==> config.mk <==
export PLATFORM = asap7
export DESIGN_NAME = alu_cmd_issue
export DESIGN_NICKNAME = d
export VERILOG_FILES = /design/src/rtl/alu_cmd_issue.sv
export SDC_FILE = /design/constraint.sdc
export NUM_CORES = 1
export LEC_CHECK = 0
export BUFFER_PORTS_ARGS = -buffer_cell BUFx3_ASAP7_75t_R
export CAP_MARGIN = 20
export CORE_ASPECT_RATIO = 0.9
export CORE_UTILIZATION = 25
export CORNER = BC
export DETAILED_ROUTE_END_ITERATION = 8
export GPL_TIMING_DRIVEN = 0
export PLACE_DENSITY = 0.41
export SLEW_MARGIN = 0
export SYNTH_ARGS = -nofsm -noshare
export SYNTH_HDL_FRONTEND = slang
export SYNTH_SLANG_ARGS = --single-unit
==> constraint.sdc <==
# times in ps, capacitances in fF
create_clock -name clk -period 540 [get_ports clk]
set_clock_uncertainty 15 [all_clocks]
set_input_delay 81 -clock clk [delete_from_list [all_inputs] [get_ports clk]]
set_output_delay 81 -clock clk [all_outputs]
set_load 1 [all_outputs]
==> src/rtl/alu_cmd_issue.sv <==
// alu_cmd_issue: command FIFO and issue stage that tags results of a 2-edge-latency registered ALU
module alu_cmd_issue #(
  parameter int N     = 4,
  parameter int DEPTH = 4,
  parameter int TAGW  = 2
) (
  input  logic                     clk,
  input  logic                     rst,
  input  logic                     in_valid,
  output logic                     in_ready,
  input  logic [N-1:0]             in_a,
  input  logic [N-1:0]             in_b,
  input  logic [1:0]               in_op,
  input  logic                     issue_en,
  output logic [N-1:0]             alu_a,
  output logic [N-1:0]             alu_b,
  output logic [1:0]               alu_op,
  input  logic [2*N-1:0]           alu_res,
  output logic                     res_valid,
  output logic [2*N-1:0]           res_data,
  output logic [TAGW-1:0]          res_tag,
  output logic [$clog2(DEPTH):0]   count
);
  localparam int AW = $clog2(DEPTH);
  localparam int EW = 2 + 2 * N;
  logic [EW-1:0]   r_mem [DEPTH];
  logic [AW-1:0]   r_wp, r_rp;
  logic [AW:0]     r_count;
  logic            r_v1, r_v2;
  logic [TAGW-1:0] r_t1, r_t2, r_tag;
  logic            w_push, w_issue;
  logic [EW-1:0]   w_head;
  // in_ready looks only at registered occupancy, so a full FIFO refuses even while popping
  always_comb begin
    in_ready  = r_count < (AW+1)'(DEPTH);
    w_push    = in_valid && in_ready;
    w_issue   = issue_en && (r_count != '0);
    w_head    = r_mem[r_rp];
    {alu_op, alu_a, alu_b} = w_issue ? w_head : '0;
    count     = r_count;
    res_valid = r_v2;
    res_tag   = r_t2;
    res_data  = alu_res;
  end
  always_ff @(posedge clk)
    if (w_push) r_mem[r_wp] <= {in_op, in_a, in_b};
  // v1/v2 mirror the ALU's input and output registers
  always_ff @(posedge clk) begin
    if (!rst) begin
      r_wp    <= '0;
      r_rp    <= '0;
      r_count <= '0;
      r_v1    <= 1'b0;
      r_v2    <= 1'b0;
      r_t1    <= '0;
      r_t2    <= '0;
      r_tag   <= '0;
    end else begin
      if (w_push) r_wp <= r_wp + 1'b1;
      if (w_issue) r_rp <= r_rp + 1'b1;
      if (w_issue) r_tag <= r_tag + 1'b1;
      r_count <= r_count + (AW+1)'(w_push) - (AW+1)'(w_issue);
      r_v1    <= w_issue;
      r_t1    <= r_tag;
      r_v2    <= r_v1;
      r_t2    <= r_t1;
    end
  end
endmodule

==> results of run 1 <==
cell usage after synthesis:
master / n / area share, %
AOI21x1: 1 / 0.31
OAI21x1: 10 / 3.1
BUFx6f: 3 / 1.2
AND4x1: 1 / 0.27
OR4x2: 1 / 0.31
AO21x1: 1 / 0.24
NAND2x1: 31 / 7.3
MAJx2: 1 / 0.35
DFFHQNx1: 57 / 45
XNOR2x2: 2 / 0.86
INVx1: 34 / 4.0
AND3x4: 1 / 0.55
FAx1: 1 / 0.55
BUFx3: 2 / 0.47
BUFx2: 18 / 3.5
XOR2x2: 1 / 0.43
AO21x2: 31 / 8.5
OR4x1: 1 / 0.27
OA211x2: 20 / 6.3
AND3x1: 7 / 1.6
NOR2x1: 36 / 8.5
OA21x2: 13 / 3.6
AND4x2: 1 / 0.31
AND2x4: 1 / 0.39
OR3x2: 2 / 0.55
AND2x2: 8 / 1.9
metrics by stage:
step	hold WS, ps	setup slack (ps)	std cells
after global routing	18.7	220	423
after floorplan	17.8	286	285
after global placement	18.0	246	407
after CTS	18.7	227	423
final	18.3	230	423
after detailed placement	18.4	246	407
cells by family after synthesis:
| kind of cell | after synthesis |
|---|---|
| simple gates | 90 |
| xor+xnor | 3 |
| fa+ha+maj | 2 |
| compound gates | 76 |
| buf+inv | 57 |
| flops | 57 |
worst paths after layout:
kind	depth (start not counted)	slack, ps	to	startpoint
worst max-delay path	5	230	alu_op[0]	count[1]
worst min-delay path	1	18	res_valid	r_v1
worst max register to register	7	322	count[2]	count[1]
worst min register to register	1	18	res_valid	r_v1
state kept, by name (all words and copies together) (netlist names), named ones only:
name	cells
count	3
r_rp	2
res_valid	1
r_mem	40
r_v1	1
r_wp	2
r_t1	2
res_tag	2
r_tag	2
metal layers:
metal	wire, µm	GRT usage [%]	part of all wire (%)
M3	350	9.22	44
M4	57	2.31	7.1
M2	364	12.1	46
M5	27	1.75	3.4
M6	0	0	0
M7	0	0	0
worst reg2reg max path, stage by stage (launching register included):
cell	delay (ps)
DFFHQNx1	54
AND3x4	34
OR3x2	30
NAND2x1	15
AND2x2	18
FAx1	14
MAJx2	24
NOR2x1	7
area by class of cell:
| type | instances | area [µm²] | area share [%] |
|---|---|---|---|
| tap | 84 | 2.45 | 5.41 |
| buffer | 23 | 1.92 | 4.25 |
| clock buffer | 14 | 2.13 | 4.70 |
| clock inverter | 2 | 0.146 | 0.322 |
| timing repair buffer | 38 | 3.32 | 7.35 |
| inverter | 34 | 1.49 | 3.29 |
| sequential | 57 | 16.6 | 36.7 |
| multi-input combinational | 171 | 17.2 | 38.0 |
power by group through the flow:
stage	clock (mW)	sequential, mW	combinational (mW)
after global routing	0.177	0.348	0.314
after CTS	0.172	0.344	0.301
after global placement	0	0.351	0.299
after detailed placement	0	0.351	0.299
final	0.168	0.344	0.298
after floorplan	0	0.346	0.250
==> key figures, run 1 <==
Clock tree
  – Inserted Clock Buffers: 9
  – Hold Buf Count CTS: 0
  – Clock buffer depth: 2
  – CTS tree: built
  – CTS Root Cell: BUFx4
  – Setup Fix Bufs, Post-CTS: 0
  – Number of clock sinks: 57
  – Clock Latency Late Sink: 47 ps
  – Post-CTS Resized: 0
  – H-tree depth: 3
  – CTS clk-pin slew, worst paths: 16 ps

Critical path
  – CP max-delay cell: DFFHQNx1
  – Critical path peak fanout: 10
  – Critical Path RT: between 400 and 500 ps
  – CP endpoint kind: output port
  – Critical path cell sequence: AND3x4 -> NOR2x1 -> BUFx2 -> OA21x2 -> BUFx3
  – Cell family with most CP delay: flip-flops
  – WP buf/inv: 2
  – Crit start category: flop
  – Worst Setup Path Type: flop to output port
  – Crit-path max cell delay: between 50 and 60 ps
  – CP arrival: 214 ps

Timing
  – Slew margin rel.: around 84%
  – Final worst-path cycle share: about 57%
  – Final Setup Violations: 0
  – Final setup TNS: 0 ps
  – RSZ-0062 raised after global routing: false
  – Fmax: roughly 3200 MHz
  – Final hold violation count: 0
  – Crit path time final: 310 ps
  – Worst slew pin tran: a little over 50 ps
  – Fin. max-slew vios: 0

Place
  – DP Area: 43.0 µm²
  – HPWL Detailed: around 530 µm
  – Port buffer count: 38
  – GPL Wtd Cong: approximately 0.53

Power
  – Clock Power Share: a little over a fifth
  – Combinational cell fraction of total power: 36.8%
  – Int Pwr: ~0.57 mW
  – Peak VDD IR: between 3 and 4 mV
  – Reg power frac: a little over two fifths
  – PwrDens: approximately 18000 nW/µm²
  – Static leakage: ~28 nW
  – NetSw: 0.239 mW
  – Switch share: between 20 and 30%
  – PnR Total Power: between 0.8 and 0.9 mW

Die
  – # rows: between 40 and 50
  – Die height: about 14 µm
  – I/O pin count: 47
  – Die X: 14.9 µm
  – Die Area: ~200 µm²
  – Core area: 145 µm²
  – Starting density of the core: roughly a quarter

Synthesis
  – Syn_nets: 308
  – Post-synthesis adder-cell area fraction: less than 1%
  – Synthesis Warnings: 1
  – Simple-Gate Fraction of Synth Area: a little over a fifth
  – Netlist Area Pre-Place: around 37 µm²
  – Cell count after synthesis: approximately 290
  – Sequential share of the synthesized area: between 40% and 50%
  – Distinct cell type count after synthesis: 26
  – Area share of xor/xnor cells in the synthesized design: 1.29%
  – Number of synthesized register bits: 57
  – Compound-Gate Fraction of Synth Area: between 20% and 30%
  – Largest family of logic cells by synthesized area: compound AO/OA/AOI/OAI gates
  – Syn_area_per_cell: between 0.1 and 0.15 µm²

Layout
  – Ant. Diodes: 0
  – Share of cells above drive strength 1: 46.9%
  – Fin util: a little over 30%
  – Filler Cell Count: 709
  – Post-Layout Inst Area: around 45 µm²
  – Most common cell after layout, fill and taps aside: DFFHQNx1
  – Synth-to-Final Area Change: 21.6%
  – Most frequent cells in the layout: DFFHQNx1, BUFx3, NOR2x1
  – Layout net count: roughly 360

Drt
  – Via count: around 2400
  – Detailed Routing Iterations Pass 1: 3
  – DRC errors left: 0
  – Initial DRC count: 35
  – Routed len/inst: around 1.9 µm
  – Vias per cell: 5.75
  – Routed Antenna Nets: 0
  – Routed wire length: about 800 µm

Flow run
  – Max Cap Viol: 0

Global routing
  – Pin count of the biggest net entering global routing: 11
  – GRT Total Usage: 5.17%
  – Vias in the first global route: 2326
  – GRT Residual Overflow: 0
  – First-pass GRT wire length: between 1000 and 1500 µm

Outcome
  – Status: finished, final reports clean

Worst hold path
  – Hold crit path type: flop to flop
Note: power is estimated with default switching activity, not from simulation.
==> run 2, diff against run 1 <==
--- a/config.mk
+++ b/config.mk
@@ -5,6 +5,7 @@
 export SDC_FILE = /design/constraint.sdc
 export NUM_CORES = 1
 export LEC_CHECK = 0
+export ABC_AREA = 1
 export BUFFER_PORTS_ARGS = -buffer_cell BUFx3_ASAP7_75t_R
 export CAP_MARGIN = 20
 export CORE_ASPECT_RATIO = 0.9
==> constraint.sdc (replaced) <==
# times in ps, capacitances in fF
create_clock -name clk -period 310 [get_ports clk]
set_clock_uncertainty 15 [all_clocks]
set_input_delay 46.5 -clock clk [delete_from_list [all_inputs] [get_ports clk]]
set_output_delay 46.5 -clock clk [all_outputs]
set_load 1 [all_outputs]
==> key figures, run 2 <==
Layout
  – Most frequent cells in the layout: DFFHQNx1, NAND2x1, AO21x1, OA21x2, BUFx3 (was DFFHQNx1, BUFx3, NOR2x1)
  – Share of cells above drive strength 1: 42.6% (was 46.9%)
  – Fin util: 31.9% (was 31.2%)
  – Area occupied by multi-input gates: 17.0 µm² (was 17.2 µm²)
  – Biggest register: r_mem (unchanged)
  – Ant. Diodes: 0 (unchanged)
  – Number of flip-flops under the largest register name: 40 (unchanged)
  – Layout net count: 347 (was 357)
  – Register Area: 16.6 µm² (unchanged)
  – Filler Cell Count: 685 (was 709)
  – Most common cell after layout, fill and taps aside: DFFHQNx1 (unchanged)
  – Synth-to-Final Area Change: 23.3% (was 21.6%)

Clock tree
  – Inserted Clock Buffers: 9 (unchanged)
  – Post-CTS Resized: 0 (unchanged)
  – CTS tree: built (unchanged)
  – Clock buffer depth: 2 (unchanged)
  – CTS Root Cell: BUFx4 (unchanged)
  – Clock Latency Late Sink: 45 ps (was 47 ps)
  – Hold Buf Count CTS: 4 (was 0)
  – CTS clk-pin slew, worst paths: 15 ps (was 16 ps)
  – H-tree depth: 3 (unchanged)
  – Setup Fix Bufs, Post-CTS: 0 (unchanged)
  – Number of clock sinks: 57 (unchanged)

Timing
  – Fin. max-slew vios: 0 (unchanged)
  – Slew margin rel.: 72.2% (was 84.2%)
  – Fmax: roughly 3600 MHz
  – RSZ-0062 raised after global routing: false (unchanged)
  – Final hold violation count: 0 (unchanged)
  – Final Setup Violations: 0 (unchanged)
  – Worst slew pin tran: 89.1 ps (was 50.6 ps)
  – Final worst-path cycle share: roughly nine tenths
  – Final setup TNS: 0 ps (unchanged)
  – Crit path time final: between 200 and 300 ps

Drt
  – DRC errors left: 0 (unchanged)
  – Routed Antenna Nets: 0 (unchanged)
  – Routed wire length: 815 µm (was 799 µm)
  – Routed len/inst: 1.98 µm (was 1.89 µm)
  – Detailed Routing Iterations Pass 1: 2 (was 3)
  – Initial DRC count: 10 (was 35)
  – Via count: 2436 (was 2431)
  – Vias per cell: 5.93 (was 5.75)

Critical path
  – Worst r2r src: count[1] (unchanged)
  – CP arrival: 219 ps (was 214 ps)
  – Critical path cell sequence: NAND2x1 -> OAI21x1 -> BUFx4f -> AOI21x1 -> BUFx3 (was AND3x4 -> NOR2x1 -> BUFx2 -> OA21x2 -> BUFx3)
  – Critical Path Source: count[1] (unchanged)
  – Critical Path RT: 249 ps (was 444 ps)
  – CP endpoint kind: output port (unchanged)
  – Crit-path max cell delay: 56 ps (was 54 ps)
  – Crit start category: flop (unchanged)
  – Worst Setup Path Type: flop to output port (unchanged)
  – Critical path peak fanout: 10 (unchanged)
  – CP max-delay cell: DFFHQNx1 (unchanged)

Synthesis
  – Most common cell in the netlist: DFFHQNx1 (unchanged)
  – Netlist Area Pre-Place: 36.2 µm² (was 37.2 µm²)
  – Yosys top cell by area: DFFHQNx1 (unchanged)
  – Syn_area_per_cell: 0.136 µm² (was 0.131 µm²)
  – Syn_nets: 288 (was 308)
  – Cell count after synthesis: 265 (was 285)
  – Sequential share of the synthesized area: 46.0% (was 44.7%)
  – Post-synth top cells: DFFHQNx1, NAND2x1, AO21x1, OA21x2, BUFx2 (was DFFHQNx1, NOR2x1, INVx1, AO21x2, NAND2x1)
  – Top cells by area in the synthesized netlist: DFFHQNx1, OA21x2, NAND2x1 (was DFFHQNx1, AO21x2, NOR2x1)
  – Post-synth top area share: 46.0% (was 44.7%)
  – Ys async rst share: 0% (unchanged)
  – Distinct cell type count after synthesis: 21 (was 26)
  – Synthesis Warnings: 1 (unchanged)
  – Number of synthesized register bits: 57 (unchanged)
  – Most used DFF post-synth: DFFHQNx1 (unchanged)

Power
  – Peak VDD IR: 3.85 mV (was 3.05 mV)
  – Static leakage: 27.3 nW (was 28.3 nW)
  – PwrDens: 30200 nW/µm² (was 17900 nW/µm²)

Global routing
  – First-pass GRT wire length: 1220 µm (was 1230 µm)
  – GRT Total Usage: 5.28% (was 5.17%)
  – Vias in the first global route: 2256 (was 2326)
  – Pin count of the biggest net entering global routing: 11 (unchanged)
  – GRT Residual Overflow: 0 (unchanged)

Worst hold path
  – Hold crit path type: input pin to flop (was flop to flop)
  – HP Start: in_b[1] (was r_v1)

Outcome
  – Status: finished, final reports clean (unchanged)

Flow run
  – Max Cap Viol: 0 (unchanged)

Die
  – Die X: 14.7 µm (was 14.9 µm)
  – Die Area: 197 µm² (was 202 µm²)
  – Die height: 13.4 µm (was 13.6 µm)
  – # rows: 41 (was 42)
  – I/O pin count: 47 (unchanged)
  – Core area: 140 µm² (was 145 µm²)
  – Starting density of the core: 25.8% (was 25.6%)

Place
  – HPWL Detailed: 518 µm (was 533 µm)
  – GPL Wtd Cong: 0.519 (was 0.526)
  – Port buffer count: 38 (unchanged)
==> run 2: cell count changes in the layout (fill, tap and decap cells not counted), sizes merged, moves of 3 or more <==
cell,change
BUF,+12
INV,-23
AND2,-8
NAND2,+16
AND3,-6
OA211,-20
AOI21,+12
NOR2,-21
AO21,+10
OA21,+29
NAND3,+3
OAI21,-6
==> run 2: report_power, final <==
part	internal, mW	total (mW)	switching (mW)
Clock	0.157	0.261	0.104
Combinational	0.283	0.518	0.235
Sequential	0.485	0.568	0.0831
==> run 2: cell families (layout without fill, tap and decap cells) <==
| family | count (synthesis) | count (layout) | synth area share, % |
|---|---|---|---|
| flops | 57 | 57 | 46.0 |
| xor+xnor | 1 | 1 | 0.444 |
| buf+inv | 36 | 100 | 6.94 |
| simple gates | 68 | 68 | 18.2 |
| compound gates | 102 | 102 | 27.9 |
| fa+ha+maj | 1 | 1 | 0.565 |
==> run 2: metrics by stage <==
stage	instance area (µm²)	setup slack [ps]	hold slack, ps	std cells	power [mW]
4_1_cts	44.2	25.7	0.178	405	1.36
5_1_grt	44.6	16.7	0.247	411	1.40
2_1_floorplan	36.2	98.7	17.8	265	0.992
3_3_place_gp	41.9	78.6	18.0	385	1.10
3_5_place_dp	41.9	77.4	18.1	385	1.10
6_report	44.6	29.3	3.67	411	1.35
==> run 2: worst max-delay path: cells and delay by family (launching register included) <==
kind / cells / cell delay [ps]
AO/OA/AOI/OAI: 2 / 44
buffers and inverters: 2 / 47
flip-flops: 1 / 56
AND/OR/NAND/NOR: 1 / 20
==> run 2: worst paths after layout <==
kind	slack [ps]	end	depth (start not counted)
hold / removal	4	r_mem[1][1]	2
hold reg to reg	18	res_tag[1]	1
setup / recovery	29	alu_op[1]	5
setup reg to reg	87	count[1]	6
==> run 2: final cells by class <==
type	count	area share [%]
tap	82	5.36
timing repair buffer	48	9.09
buffer	23	4.32
inverter	13	1.31
multi-input combinational	172	38.2
sequential	57	37.3
clock buffer	16	4.48
==> run 2: per-layer routing <==
| metal | routed length [µm] | vias to the layer above | global-route usage, % |
|---|---|---|---|
| M7 | 0 | - | 0 |
| M5 | 31 | 0 | 2.24 |
| M6 | 0 | 0 | 0 |
| M1 | - | 986 | - |
| M2 | 357 | 1302 | 12.5 |
| M4 | 75 | 28 | 2.28 |
| M3 | 350 | 120 | 9.09 |
